$ cat config.mk
export PLATFORM = ihp-sg13g2
export DESIGN_NAME = time_set_ctrl
export DESIGN_NICKNAME = d
export VERILOG_FILES = /design/src/rtl/time_ctrl_pkg.sv /design/src/rtl/btn_edge_detect.sv /design/src/rtl/time_set_ctrl.sv
export SDC_FILE = /design/constraint.sdc
export NUM_CORES = 1
export LEC_CHECK = 0
export ABC_AREA = 1
export BUFFER_PORTS_ARGS = -buffer_cell sg13g2_buf_2
export CAP_MARGIN = 20
export CORE_UTILIZATION = 49
export CTS_CLUSTER_DIAMETER = 30
export DETAILED_ROUTE_END_ITERATION = 12
export PLACE_DENSITY = 0.88
export SETUP_SLACK_MARGIN = 0.15
export SLEW_MARGIN = 10
export SYNTH_ARGS = -nofsm -noshare
export SYNTH_HDL_FRONTEND = slang
export SYNTH_HIERARCHICAL = 1
export SYNTH_SLANG_ARGS = --single-unit
$ cat constraint.sdc
create_clock -name i_clk -period 0.88 [get_ports i_clk]
set_input_delay 0.044 -clock i_clk [delete_from_list [all_inputs] [get_ports i_clk]]
set_output_delay 0.044 -clock i_clk [all_outputs]
set_load 0.05 [all_outputs]
$ cat src/rtl/time_ctrl_pkg.sv
// rtl/time_ctrl_pkg.sv - state encoding, field limits and blink masks for the time-set controller
package time_ctrl_pkg;

  typedef enum logic [1:0] {
    ST_RUN      = 2'd0,
    ST_SET_HOUR = 2'd1,
    ST_SET_MIN  = 2'd2,
    ST_COMMIT   = 2'd3
  } set_state_e;

  localparam logic [6:0] HOUR_MAX  = 7'd23;
  localparam logic [6:0] MIN_MAX   = 7'd59;
  localparam logic [3:0] MASK_HOUR = 4'b1100;
  localparam logic [3:0] MASK_MIN  = 4'b0011;
  localparam logic [3:0] MASK_NONE = 4'b0000;

  // Simultaneous up and down cancel out and leave the value untouched.
  function automatic logic [6:0] wrap_step(input logic [6:0] val, input logic [6:0] max,
                                           input logic up, input logic down);
    logic [6:0] res;
    res = val;
    if (up && !down) begin
      res = (val >= max) ? 7'd0 : val + 7'd1;
    end else if (down && !up) begin
      res = (val == 7'd0) ? max : val - 7'd1;
    end
    return res;
  endfunction

endpackage

$ cat src/rtl/btn_edge_detect.sv
// rtl/btn_edge_detect.sv - rising-edge pulse from a debounced, already-synchronous button level
module btn_edge_detect (
  input  logic i_clk,
  input  logic i_reset,
  input  logic i_level,
  output logic o_rise
);

  logic level_q;

  always_ff @(posedge i_clk) begin
    if (i_reset) begin
      level_q <= 1'b0;
    end else begin
      level_q <= i_level;
    end
  end

  assign o_rise = i_level & ~level_q;

endmodule

$ cat src/rtl/time_set_ctrl.sv
// rtl/time_set_ctrl.sv - clock time-setting FSM with blink mask; SET_TIMEOUT_EN adds an idle timeout
module time_set_ctrl #(
  parameter int TIMEOUT_TICKS = 20
) (
  input  logic       i_clk,
  input  logic       i_reset,
  input  logic       i_btn_mode,
  input  logic       i_btn_up,
  input  logic       i_btn_down,
  input  logic       i_tick_blink,
  input  logic [6:0] i_cur_hour,
  input  logic [6:0] i_cur_min,
  output logic       o_run_en,
  output logic       o_load,
  output logic [6:0] o_load_hour,
  output logic [6:0] o_load_min,
  output logic [3:0] o_blink_mask,
  output logic [1:0] o_state
);

  import time_ctrl_pkg::*;

  set_state_e state_q, state_d;
  logic [6:0] hour_q, hour_d, min_q, min_d;
  logic       phase_q, phase_d;
  logic       mode_rise, up_rise, down_rise, any_rise, in_set, timeout_hit;

  btn_edge_detect u_mode (.i_clk(i_clk), .i_reset(i_reset), .i_level(i_btn_mode), .o_rise(mode_rise));
  btn_edge_detect u_up   (.i_clk(i_clk), .i_reset(i_reset), .i_level(i_btn_up),   .o_rise(up_rise));
  btn_edge_detect u_down (.i_clk(i_clk), .i_reset(i_reset), .i_level(i_btn_down), .o_rise(down_rise));

  assign any_rise = mode_rise | up_rise | down_rise;
  assign in_set   = (state_q == ST_SET_HOUR) || (state_q == ST_SET_MIN);

`ifdef SET_TIMEOUT_EN
  localparam int unsigned TO_W = $clog2(TIMEOUT_TICKS + 1);
  logic [TO_W-1:0] tick_cnt_q;

  // Any press keeps the user in set mode, so it outranks a coincident final tick.
  assign timeout_hit = in_set && i_tick_blink && !any_rise &&
                       (tick_cnt_q == TO_W'(TIMEOUT_TICKS - 1));

  always_ff @(posedge i_clk) begin
    if (i_reset || any_rise || !in_set || (state_d != state_q)) begin
      tick_cnt_q <= '0;
    end else if (i_tick_blink) begin
      tick_cnt_q <= tick_cnt_q + TO_W'(1);
    end
  end
`else
  logic unused_timeout_cfg;
  assign unused_timeout_cfg = (TIMEOUT_TICKS == 0);
  assign timeout_hit        = 1'b0;
`endif

  always_ff @(posedge i_clk) begin
    if (i_reset) begin
      state_q <= ST_RUN;
      hour_q  <= 7'd0;
      min_q   <= 7'd0;
      phase_q <= 1'b0;
    end else begin
      state_q <= state_d;
      hour_q  <= hour_d;
      min_q   <= min_d;
      phase_q <= phase_d;
    end
  end

  always_comb begin
    state_d = state_q;
    hour_d  = hour_q;
    min_d   = min_q;
    phase_d = phase_q;
    case (state_q)
      ST_RUN: begin
        if (mode_rise) begin
          hour_d  = i_cur_hour;
          min_d   = i_cur_min;
          state_d = ST_SET_HOUR;
        end
      end
      ST_SET_HOUR: begin
        if (mode_rise) state_d = ST_SET_MIN;
        else           hour_d  = wrap_step(hour_q, HOUR_MAX, up_rise, down_rise);
      end
      ST_SET_MIN: begin
        if (mode_rise) state_d = ST_COMMIT;
        else           min_d   = wrap_step(min_q, MIN_MAX, up_rise, down_rise);
      end
      default: state_d = ST_RUN;
    endcase
    if (timeout_hit) state_d = ST_RUN;

    // Restart the blink with the digits visible after entry or any press.
    if (any_rise || ((state_d != state_q) &&
                     ((state_d == ST_SET_HOUR) || (state_d == ST_SET_MIN)))) begin
      phase_d = 1'b0;
    end else if (in_set && i_tick_blink) begin
      phase_d = ~phase_q;
    end
  end

  always_comb begin
    o_blink_mask = MASK_NONE;
    if (phase_q && (state_q == ST_SET_HOUR)) o_blink_mask = MASK_HOUR;
    else if (phase_q && (state_q == ST_SET_MIN)) o_blink_mask = MASK_MIN;
  end

  assign o_state     = state_q;
  assign o_run_en    = (state_q == ST_RUN);
  assign o_load      = (state_q == ST_COMMIT);
  assign o_load_hour = hour_q;
  assign o_load_min  = min_q;

endmodule

# Word-level counts from Yosys, hierarchy flattened
# Cells that the tools add are included.
# W data, S select, Z words.
# classes
addsub	4
magnitude_cmp	2
eq_ne	11
mux	20
n_bitwise	9
reduce_logical	19
# ops
operator	n
$mux W7	12
$pmux W7 S2	2
$add A7 B1 Y7 const B	2
$logic_not A7 Y1	2
$sub A7 B1 Y7 const B	2
$mux W2	4
$reduce_and A4 Y1	2
$ge A7 B5 Y1 const B	1
$ge A7 B6 Y1 const B	1
$eq A2 B2 Y1 const B	3
$logic_and A1 B1 Y1	6
$ne A3 B1 Y1 const B	2
$pmux W2 S3	1
$eq A2 B1 Y1 const B	2
$mux W4	1
$ne A2 B2 Y1 const B	2
$not A1 Y1	4
$reduce_bool A2 Y1	2
$and A1 B1 Y1	3
$logic_or A1 B1 Y1	3
$logic_not A1 Y1	2
$logic_not A2 Y1	1
$ne A2 B1 Y1 const B	1
$ne A2 B2 Y1	1
2 further kinds	3
# totals
ff_bits	20
input_bits	20
output_inout_bits	22
wordCells	72

# Longest topological paths before layout
# Gate-level depths: netlist (run 1).
# depth
ltp_word	9
ltp_mapped	11
depth_no_buf	11

# By module
# The synthesis (run 1) kept the hierarchy.
# by_module_without_submodules
module	instances	cells_each	area_per_inst_um2	seq_area_each_um2
time_set_ctrl	1	205	2418.6	832.8
btn_edge_detect	3	5	88.9	49.0

# Worst setup path after synthesis (run 1)
# Ideal clock, no wire load.
# synth_path
kind	flip-flop to flip-flop
start	register state_q[1] (netlist: o_state[1])
end	register hour_q[6] (netlist: o_load_hour[6])
setup_time_ps	124
arrival_time_ps	1291
t_required_ps	756
path_slack_ps	-535
path_stages_with_launch	8
path_buffers	0
synth_period_minus_slack_ps	1415
path_cell_list	dfrbpq_1 nor2_1 nand2_1 nand2_2 inv_4 a21oi_1 nand2b_1 a21oi_1
# synth_via
elab_chain_cells	3
elab_cells_between_ends	8
classes_between	eq/ne: 4; mux: 1; reduce/logical: 3
# synth_rtl
element	line	source
from (decl)	time_set_ctrl.sv:23	set_state_e state_q, state_d;
from (signal assigned)	time_set_ctrl.sv:63	state_q <= state_d;
$logic_not A2 Y1 *	n/a	
net o_run_en	time_set_ctrl.sv:13	output logic o_run_en,
$ne A2 B1 Y1 (no line) / $reduce_bool A2 Y1 (equally long branches)	n/a	
$reduce_and A4 Y1 (no line)	n/a	
to (signal assigned)	time_set_ctrl.sv:64	hour_q <= hour_d;
to (decl)	time_set_ctrl.sv:24	logic [6:0] hour_q, hour_d, min_q, min_d;
# Mark *: on every way through the listed nets, which the timed path passes. The rest lies on a longest branch.
# A chain may end at the register's enable or synchronous reset.

# Worst setup path in the final report (run 1)
# layout_path
start	register hour_q[0] (netlist: o_load_hour[0])
end	register hour_q[3] (netlist: o_load_hour[3])
# layout_via
elab_chain_cells	6
elab_cells_between_ends	10
classes_between	add/sub: 2; order compare: 1; mux: 6; reduce/logical: 1
# layout_rtl
element	line	source
$sub A7 B1 Y7 / $logic_not A7 Y1 (equally long branches)	time_ctrl_pkg.sv:25	res = (val == 7'd0) ? max : val - 7'd1;
$mux W7	time_ctrl_pkg.sv:25	
$mux W7	time_ctrl_pkg.sv:24	end else if (down && !up) begin
$mux W7 *	time_ctrl_pkg.sv:22	if (up && !down) begin
$mux W7 *	time_set_ctrl.sv:84	if (mode_rise) state_d = ST_SET_MIN;
$pmux W7 S2 *	time_set_ctrl.sv:75	case (state_q)
# Every way passes the cells marked *; elsewhere a longest branch is shown, timed or not. The select of a mux whose other input is x is not followed.

==> results.tsv, run 1 <==
metric	value	unit
finalSetupTns	-5222	ps
cpMostUsedCell	nand2_1	
synth_area	2685	um2
post_drt_wl_per_cell	29.55	um
grt_setup_unrepaired	yes	
relSlewSlack	90.87	%
synth_warnings	6	
yosys-top-cells-area	dfrbpq_1 (36%), nand2_1 (12%), a21oi_1 (10%)	
min_from	i_cur_min[6]	
crit_chain	nor2_1 > nand2b_1 > nor2_1 > nand2_1 > nand2_1 > nand2_1 > nand2_1 > nand2_1 > a21oi_1	
crit_path_max_fanout	3	
grt_pass1_wl	13510	um
drt_iter0_drc	340	
finalSetupViolCount	20	
cp-start-kind	flip-flop	
nWellTaps	0	
fp.dieW	109.0	um
critical_path.max_stage_delay	190	ps
power_switching	894.6	uW
grt_overflow_total	0	
finalNonFillerCells	368	
yosysTopAreaCell	dfrbpq_1	
placedCellCount	335	
ant_nets	0	
cts_root_buf	buf_4	
rrSetupSlack	-370	ps
fillers	138	
power.density	633.9	nW/um2
area_growth	70.88	%
yosys.area.top_type_share	36.49	%
drc_errors	0	
ys_ff_latch	20	
synth-seq-area-share	36.49	%
die_height	109.0	um
rows	19	
cp.arrival	1320	ps
cp_data_required_time	950	ps
synth_cells	220	
start_util	50.91	%
clk_path_buf_depth	2	
grt_pass1_vias	2067	
drive_gt1_share	39.67	%
cts_tree	built	
num-nets-final	387	
p_comb_share	36.1	%
finalCritPeriodShare	141.5	%
place_worst_setup_slack	-177.4	ps
cap_violations	0	
wl_metal4	2136	um
clock_skew	12.59	ps
tightestPinTransition	228.8	ps
numCtsBuffers	5	
design_power_total	2.909	mW
reg2regPathDepth	9	
wl_metal2	4988	um
layout_min_cycle_time	1245	ps
routabilityCongestion	0.4969	
critPathKind	reg2reg	
first_pass_iters	5	
clkPwrFrac	16.6	%
finalWorstSetupSlack	-365.4	ps
synth_cell_type_count	24	
switching_share	30.75	%
fmax	0.8030	GHz
ioPinCount	42	
ir_drop	8.744	mV
end_kind	flip-flop	
antenna_found_initial	0	
rr_endpoint	o_load_hour[3]$_SDFFE_PP0P_	
hpwl	5376	um
grt_start_max_net_pins	9	
whs_endpoint	o_load_min[6]$_SDFFE_PP0P_	
r2r-start	o_load_hour[0]$_SDFFE_PP0P_	
postSynth.topFlopCell	dfrbpq_1	
dr_wl_metal3	3680	um
clk_pin_slew_worst_paths	50	ps
leakagePower	101.0	nW
portBuffers	41	
crit_slowest_cell	dfrbpq_2	
p_int	2.014	mW
htree_num_levels	2	
clock-sinks	20	
die_area	11890	um2
vias_per_cell	6.370	
clkLatencyLatePin	200	ps
p_seq_share	47.3	%
min_path_cells	3	
diodes	0	
num_vias	2344	
outcome	complete, but fails checks	
avgSynthCellArea	12.21	um2
slew_viol_final	0	
grt_usage	10.23	%
hp-class	in2reg	
fanout_violations	0	
finalHoldViolations	0	
violations	setup timing	
wirelength	10870	um
core	5274	um2
==> cell families (layout without fill, tap and decap cells) <==
group | after synthesis | count (layout) | synth area share (%)
and+or+nand+nor | 111 | 111 | 34.59
AOI/OAI and AO/OA | 50 | 50 | 17.30
buffers and inverters | 30 | 162 | 7.838
DFF | 20 | 20 | 36.49
xor gates and xnor gates | 5 | 5 | 2.703
other | 4 | 20 | 1.081
==> Yosys cell counts (2+ instances only) <==
master	instances
a21oi_1	30
a21oi_2	2
buf_1	2
buf_2	2
dfrbpq_1	20
inv_1	18
inv_2	2
inv_4	6
nand2_1	46
nand2_2	4
nand2b_1	8
nand3_1	12
nor2_1	22
nor2_2	11
nor3_1	2
nor3_2	2
o21ai_1	18
tiehi	4
xnor2_1	4
==> worst max path at each step <==
stage	cells past startpoint	start	end	slack, ps
3_5_place_dp	9	u_up/level_q$_SDFF_PP0_	o_load_hour[4]$_SDFFE_PP0P_	-180
2_1_floorplan	7	o_state[1]$_SDFF_PP0_	o_load_hour[6]$_SDFFE_PP0P_	-170
4_1_cts	7	u_down/level_q$_SDFF_PP0_	o_load_min[3]$_SDFFE_PP0P_	-150
6_report	9	o_load_hour[0]$_SDFFE_PP0P_	o_load_hour[3]$_SDFFE_PP0P_	-370
5_1_grt	9	o_load_hour[0]$_SDFFE_PP0P_	o_load_hour[3]$_SDFFE_PP0P_	-450
3_3_place_gp	10	u_up/level_q$_SDFF_PP0_	o_load_hour[3]$_SDFFE_PP0P_	-90
==> power groups by stage <==
stage | Combinational, mW | Clock, mW | Sequential (mW)
finish | 1.05 | 0.484 | 1.38
global route | 1.11 | 0.518 | 1.38
CTS | 0.831 | 0.476 | 1.37
detailed placement | 0.729 | 0 | 1.38
global placement | 0.705 | 0 | 1.38
floorplan | 0.327 | 0 | 1.50
==> cell usage in the layout, fill, tap and decap left out, drive strengths merged, types with 3 or more instances in the layout <==
cell type and instances:
dfrbpq 20, xnor2 4, nor2 33, tiehi 20, buf 133, nor3 4
nand2 50, nand3 12, nand2b 8, o21ai 18, inv 26, a21oi 32
dlygate4sd3 3
==> timing repair <==
item / 4_1_cts / 5_1_grt
endpoints found under the hold margin: 3 / 1
resized for setup: 54 / 35
pin swaps: 21 / 15
endpoints found under the setup margin: 24 / 30
hold buffers: 2 / 1
setup buffers: 16 / 6
==> worst max-delay path, delay by kind of cell, from the launching register on <==
kind | cells | cell delay [ps]
AOI/OAI and AO/OA | 1 | 90
DFF | 1 | 190
and+or+nand+nor | 8 | 850
==> area by class of cell <==
type | instances | area, um2 | area share [%]
multi-input combinational | 166 | 1584 | 34.52
timing repair buffer | 128 | 1562 | 34.05
sequential | 20 | 999.7 | 21.79
inverter | 26 | 203.2 | 4.429
tie | 20 | 145.2 | 3.163
clock buffer | 8 | 94.35 | 2.056
==> flip-flops by register name (all words and copies together), names as in the netlist <==
name and cells:
phase_q 1, o_load_hour 7, o_state 2, u_down/level_q 1, u_mode/level_q 1, o_load_min 7, u_up/level_q 1
==> metrics by stage <==
step           hold WS, ps  utilization, %  instance area, um2
2_1_floorplan        93.84               -                2898
3_3_place_gp         187.3           70.11                3698
5_1_grt              26.90           87.00                4589
4_1_cts             0.3990           80.77                4260
6_report             33.87           87.00                4589
3_5_place_dp         193.1           70.11                3698
==> layer usage <==
| layer | part of all wire (%) | up-vias | global-route usage, % |
|---|---|---|---|
| Metal1 | - | 999 | - |
| Metal2 | 46 | 1056 | 28.25 |
| Metal3 | 34 | 273 | 12.66 |
| Metal4 | 20 | 16 | 2.627 |
| Metal5 | 0.63 | - | 0 |
No activity file was read; power rests on OpenSTA's default activity.
==> run 2, diff against run 1 <==
- ABC_AREA: 1 -> 0
- CORE_UTILIZATION: 49 -> 50
==> results.tsv, run 2 <==
metric	value	unit
outcome	complete, but fails checks	
violations	setup timing	
yosysTopAreaCell	dfrbpq_1	
synth_comb_area_leader	simple AND/OR/NAND/NOR gates	
layout_commonest_cell	buf_1	
synth.most_common_cell	a21oi_1	
clock_skew	11.87	ps
slew_viol_final	0	
die_area	12710	um2
crit_buf_inv	3	
tightestPinTransition	236.8	ps
leakagePower	120.4	nW
synth_mux_area_share	0	%
hp-class	in2reg	
synth_xor_area_share	2.883	%
end_kind	flip-flop	
cp-start-kind	flip-flop	
grt_start_max_net_pins	9	
power.density	610.3	nW/um2
relSlewSlack	90.56	%
synth-seq-area-share	32.43	%
crit_chain	nor2b_2 > buf_2 > nand2b_2 > buf_2 > buf_2 > nor3_2 > nor4_2 > a22oi_1 > o21ai_1	
p_int	2.053	mW
cp.depth	9	
ant_nets	0	
num-nets-final	390	
reg2regPathDepth	9	
start_util	51.71	%
r2r-start	u_down/level_q$_SDFF_PP0_	
yosys-top-cells-count	a21oi_1 (23), dfrbpq_1 (20), o21ai_1 (19), nor3_1 (14), nand3_1 (11)	
synth_cells	216	
finalSetupViolCount	19	
diodes	0	
startpoint	u_down/level_q$_SDFF_PP0_	
num_vias	2540	
finalCritPeriodShare	140.9	%
post_drt_wl_per_cell	30.26	um
rrSetupSlack	-360	ps
yosys-top-cells-area	dfrbpq_1 (32%), a21oi_1 (6.9%), o21ai_1 (5.7%)	
clk_pin_slew_worst_paths	50	ps
utilization	82.61	%
grt_usage	9.984	%
clkPwrFrac	16.6	%
clock-sinks	20	
grt_pass1_vias	2203	
htree_num_levels	2	
crit_slowest_cell	dfrbpq_1	
cpMostUsedCell	buf_2	
finalHoldViolations	0	
rr_endpoint	o_load_hour[4]$_SDFFE_PP0P_	
synth-compound-area-share	18.97	%
ioPinCount	42	
first_pass_iters	4	
min_from	i_btn_down	
ys_ff_latch	20	
ir_drop	9.732	mV
layout_min_cycle_time	1240	ps
cts_tree	built	
grt_pass1_wl	13950	um
fp.dieW	112.7	um
antenna_found_initial	0	
crit_family	simple AND/OR/NAND/NOR gates	
portBuffers	41	
hpwl	5865	um
synth_cell_type_count	32	
avgSynthCellArea	13.99	um2
synth-simple-area-share	34.00	%
drt_iter0_drc	334	
postSynth.topFlopCell	dfrbpq_1	
nWellTaps	0	
routabilityCongestion	0.4973	
clkLatencyLatePin	200	ps
critPathKind	reg2reg	
drc_errors	0	
finalWorstSetupSlack	-359.6	ps
numCtsBuffers	5	
placedCellCount	343	
core	5842	um2
yosys.area.top_type_share	32.43	%
min_path_cells	2	
cp.arrival	1300	ps
power_switching	892.8	uW
cp_data_required_time	940	ps
fillers	186	
finalNonFillerCells	371	
grt_overflow_total	0	
area_growth	59.76	%
whs_endpoint	u_down/level_q$_SDFF_PP0_	
fanout_violations	0	
clk_path_buf_depth	2	
drive_gt1_share	38.27	%
p_comb_share	37.2	%
place_area	4001	um2
cts_root_buf	buf_4	
switching_share	30.31	%
die_height	112.7	um
rows	20	
crit_path_max_fanout	4	
synth_warnings	6	
cts_hold_buf	0	
critical_path.max_stage_delay	190	ps
vias_per_cell	6.846	
fin_area	4826	um2
place_worst_setup_slack	-280.4	ps
synth_area	3021	um2
wirelength	11230	um
cap_violations	0	
final_cell_mix	buf_1 (69), buf_2 (47), buf_8 (28), tiehi (20), o21ai_1 (19)	
fmax	0.8067	GHz
p_seq_share	46.2	%
grt_setup_unrepaired	yes	
## run 2: worst max-delay path by stage
stage	endpoint	slack [ps]
floorplan	o_load_min[5]$_SDFFE_PP0P_	-240
global placement	o_load_hour[5]$_SDFFE_PP0P_	-190
detailed placement	o_load_hour[3]$_SDFFE_PP0P_	-280
CTS	o_load_hour[4]$_SDFFE_PP0P_	-200
global route	o_load_min[5]$_SDFFE_PP0P_	-410
finish	o_load_hour[4]$_SDFFE_PP0P_	-360
## run 2: layer usage
metal	GRT usage (%)	up-vias	routed length [um]
Metal4	2.559	25	1907
Metal5	0	-	136
Metal1	-	1079	-
Metal3	13.38	290	4149
Metal2	25.94	1146	5031
## run 2: worst reg2reg max path: cells and delay by family (launching register included)
kind	cells	stage delay, ps
AOI/OAI and AO/OA	2	200
and+or+nand+nor	4	420
DFF	1	190
buffers and inverters	3	300
## run 2: power by group through the flow
| stage | logic, mW | clock network [mW] | registers (mW) |
|---|---|---|---|
| finish | 1.10 | 0.489 | 1.36 |
| global route | 1.15 | 0.527 | 1.36 |
| CTS | 0.888 | 0.479 | 1.36 |
| detailed placement | 0.795 | 0 | 1.37 |
| global placement | 0.770 | 0 | 1.37 |
| floorplan | 0.440 | 0 | 1.48 |
## run 2: kinds of logic (layout without fill, tap and decap cells)
group / Yosys count / in the layout
xor gates and xnor gates: 6 / 6
other: 4 / 20
and+or+nand+nor: 104 / 104
DFF: 20 / 20
buffers and inverters: 25 / 164
AOI/OAI and AO/OA: 57 / 57
## run 2: final cells by class
cell class / instances / area [um2] / area share, %
Clock buffer: 8 / 94.35 / 1.955
Inverter: 7 / 38.10 / 0.7895
Multi-Input combinational cell: 167 / 1867 / 38.68
Sequential cell: 20 / 999.7 / 20.71
Tie cell: 20 / 145.2 / 3.008
Timing Repair Buffer: 149 / 1682 / 34.85
## run 2: repair_timing
action | CTS | global route
setup buffers | 14 | 6
endpoints found under the setup margin | 28 | 32
resized for setup | 48 | 39
pin swaps | 11 | 15
## run 2: through the flow
stage / hold slack, ps / total power [mW] / TNS [ps]
after floorplan: 94.40 / 1.919 / -2418
after global placement: 216.0 / 2.138 / -2133
after detailed placement: 221.2 / 2.166 / -2948
after CTS: 14.50 / 2.723 / -2686
after global routing: -2.721 / 3.039 / -5602
final: 7.840 / 2.946 / -4790
==> run 3, diff against run 2 <==
- ABC_CLOCK_PERIOD_IN_PS: default -> 1200
- CORE_UTILIZATION: 50 -> 56
- PLACE_DENSITY: 0.88 -> 0.93
- clock period: 0.88 -> 1.2 ns (I/O delays scaled with it)
==> results.tsv, run 3 (synthesis gave the netlist of run 2 again) <==
metric	value	unit
cp.arrival	1240	ps
grt_overflow_total	0	
start_util	57.65	%
p_comb_share	30.1	%
grt_pass1_vias	1809	
finalHoldViolations	0	
clkLatencyLatePin	200	ps
ant_nets	0	
place_worst_setup_slack	1.635	ps
tightestPinTransition	244.5	ps
die_area	11760	um2
cp-start-kind	flip-flop	
numCtsBuffers	5	
cts_root_buf	buf_4	
power.density	494.3	nW/um2
whs_endpoint	u_mode/level_q$_SDFF_PP0_	
htree_num_levels	2	
fanout_violations	0	
rows	19	
num-nets-final	333	
clock_skew	3.742	ps
diodes	0	
core	5240	um2
switching_share	28.63	%
grt_start_max_net_pins	9	
p_int	1.387	mW
drc_errors	0	
die_height	108.4	um
clock-sinks	20	
clkPwrFrac	17.7	%
crit_path_max_fanout	5	
placedCellCount	282	
critPathKind	reg2reg	
hpwl	5083	um
ioPinCount	42	
post_drt_wl_per_cell	25.47	um
ir_drop	6.413	mV
final_cell_mix	buf_2 (47), buf_1 (40), tiehi (20), o21ai_1 (19), a21oi_1 (13)	
cap_violations	0	
nWellTaps	0	
r2r-start	u_up/level_q$_SDFF_PP0_	
portBuffers	41	
power_switching	556.5	uW
fp.dieW	108.4	um
layout_min_cycle_time	1180	ps
fmax	0.8473	GHz
first_pass_iters	4	
hp-class	in2reg	
antenna_found_initial	0	
cp_data_required_time	1260	ps
rr_endpoint	o_load_min[4]$_SDFFE_PP0P_	
reg2regPathDepth	7	
drive_gt1_share	32.48	%
finalSetupViolCount	0	
min_path_cells	2	
wirelength	7997	um
outcome	finished clean	
num_vias	2069	
min_from	i_btn_mode	
p_seq_share	52.2	%
end_kind	flip-flop	
routabilityCongestion	0.4912	
grt_usage	8.100	%
slew_viol_final	0	
finalCritPeriodShare	98.35	%
cts_tree	built	
clk_pin_slew_worst_paths	40	ps
grt_pass1_wl	10920	um
clk_path_buf_depth	2	
finalSetupTns	0	ps
leakagePower	111.1	nW
relSlewSlack	90.25	%
layout_commonest_cell	buf_2	
drt_iter0_drc	329	
area_growth	30.15	%
vias_per_cell	6.589	
finalWorstSetupSlack	19.78	ps
grt_setup_unrepaired	yes	
rrSetupSlack	20	ps
finalNonFillerCells	314	
==> run 3: cell count changes in the layout (fill, tap and decap cells not counted), sizes merged <==
cell  before  now
buf      157  100
==> run 3: metal layers <==
layer | vias up | global-route usage, % | routed length, um
Metal2 | 936 | 22.28 | 3866
Metal5 | - | 0 | 9
Metal1 | 959 | - | -
Metal4 | 4 | 0.2033 | 979
Metal3 | 170 | 11.44 | 3141
==> run 3: power groups by stage <==
stage | clock network [mW] | logic (mW) | registers [mW]
after floorplan | 0 | 0.306 | 1.08
after global placement | 0 | 0.457 | 1.02
after detailed placement | 0 | 0.470 | 1.02
after CTS | 0.348 | 0.514 | 1.01
after global routing | 0.380 | 0.624 | 1.02
final | 0.345 | 0.584 | 1.01
==> run 3: how the worst max path moves through the flow <==
stage / start / end / slack (ps)
CTS: o_load_hour[2]$_SDFFE_PP0P_ / o_load_hour[5]$_SDFFE_PP0P_ / 110
finish: u_up/level_q$_SDFF_PP0_ / o_load_min[4]$_SDFFE_PP0P_ / 20
global route: u_up/level_q$_SDFF_PP0_ / o_load_hour[6]$_SDFFE_PP0P_ / -60
floorplan: o_load_min[0]$_SDFFE_PP0P_ / o_load_min[5]$_SDFFE_PP0P_ / 80
detailed placement: i_btn_up / o_load_min[3]$_SDFFE_PP0P_ / 2
global placement: i_btn_up / o_load_hour[4]$_SDFFE_PP0P_ / 70
==> run 3: repair_timing <==
action	in CTS	in global routing
hold buffers	0	0
gates resized for setup	20	13
setup buffers	14	10
endpoints found under the setup margin	16	18
pin swaps	13	13
==> run 3: final cells by class <==
class	count	area (um2)
Multi-Input combinational cell	167	1802
Fill cell	222	1308
Sequential cell	20	996.1
Timing Repair Buffer	92	856.4
Tie cell	20	145.2
Clock buffer	8	94.35
Inverter	7	38.10
==> run 3: through the flow <==
| step | util (%) | power (mW) | hold WS (ps) | instance area, um2 |
|---|---|---|---|---|
| after floorplan | - | 1.389 | 110.4 | 3177 |
| after global placement | 66.07 | 1.475 | 232.7 | 3462 |
| after detailed placement | 66.07 | 1.490 | 235.3 | 3462 |
| after CTS | 71.88 | 1.872 | 30.14 | 3767 |
| after global routing | 75.03 | 2.021 | 24.64 | 3932 |
| final | 75.03 | 1.943 | 30.31 | 3932 |
==> run 3: worst max-delay path: stages (launching register included) <==
cell and delay, ps:
dfrbpq_1 180, nor2b_2 80, nand2b_1 190, buf_2 140, and3_1 90, nor4_1 160
nand2b_1 110, nand3_1 90
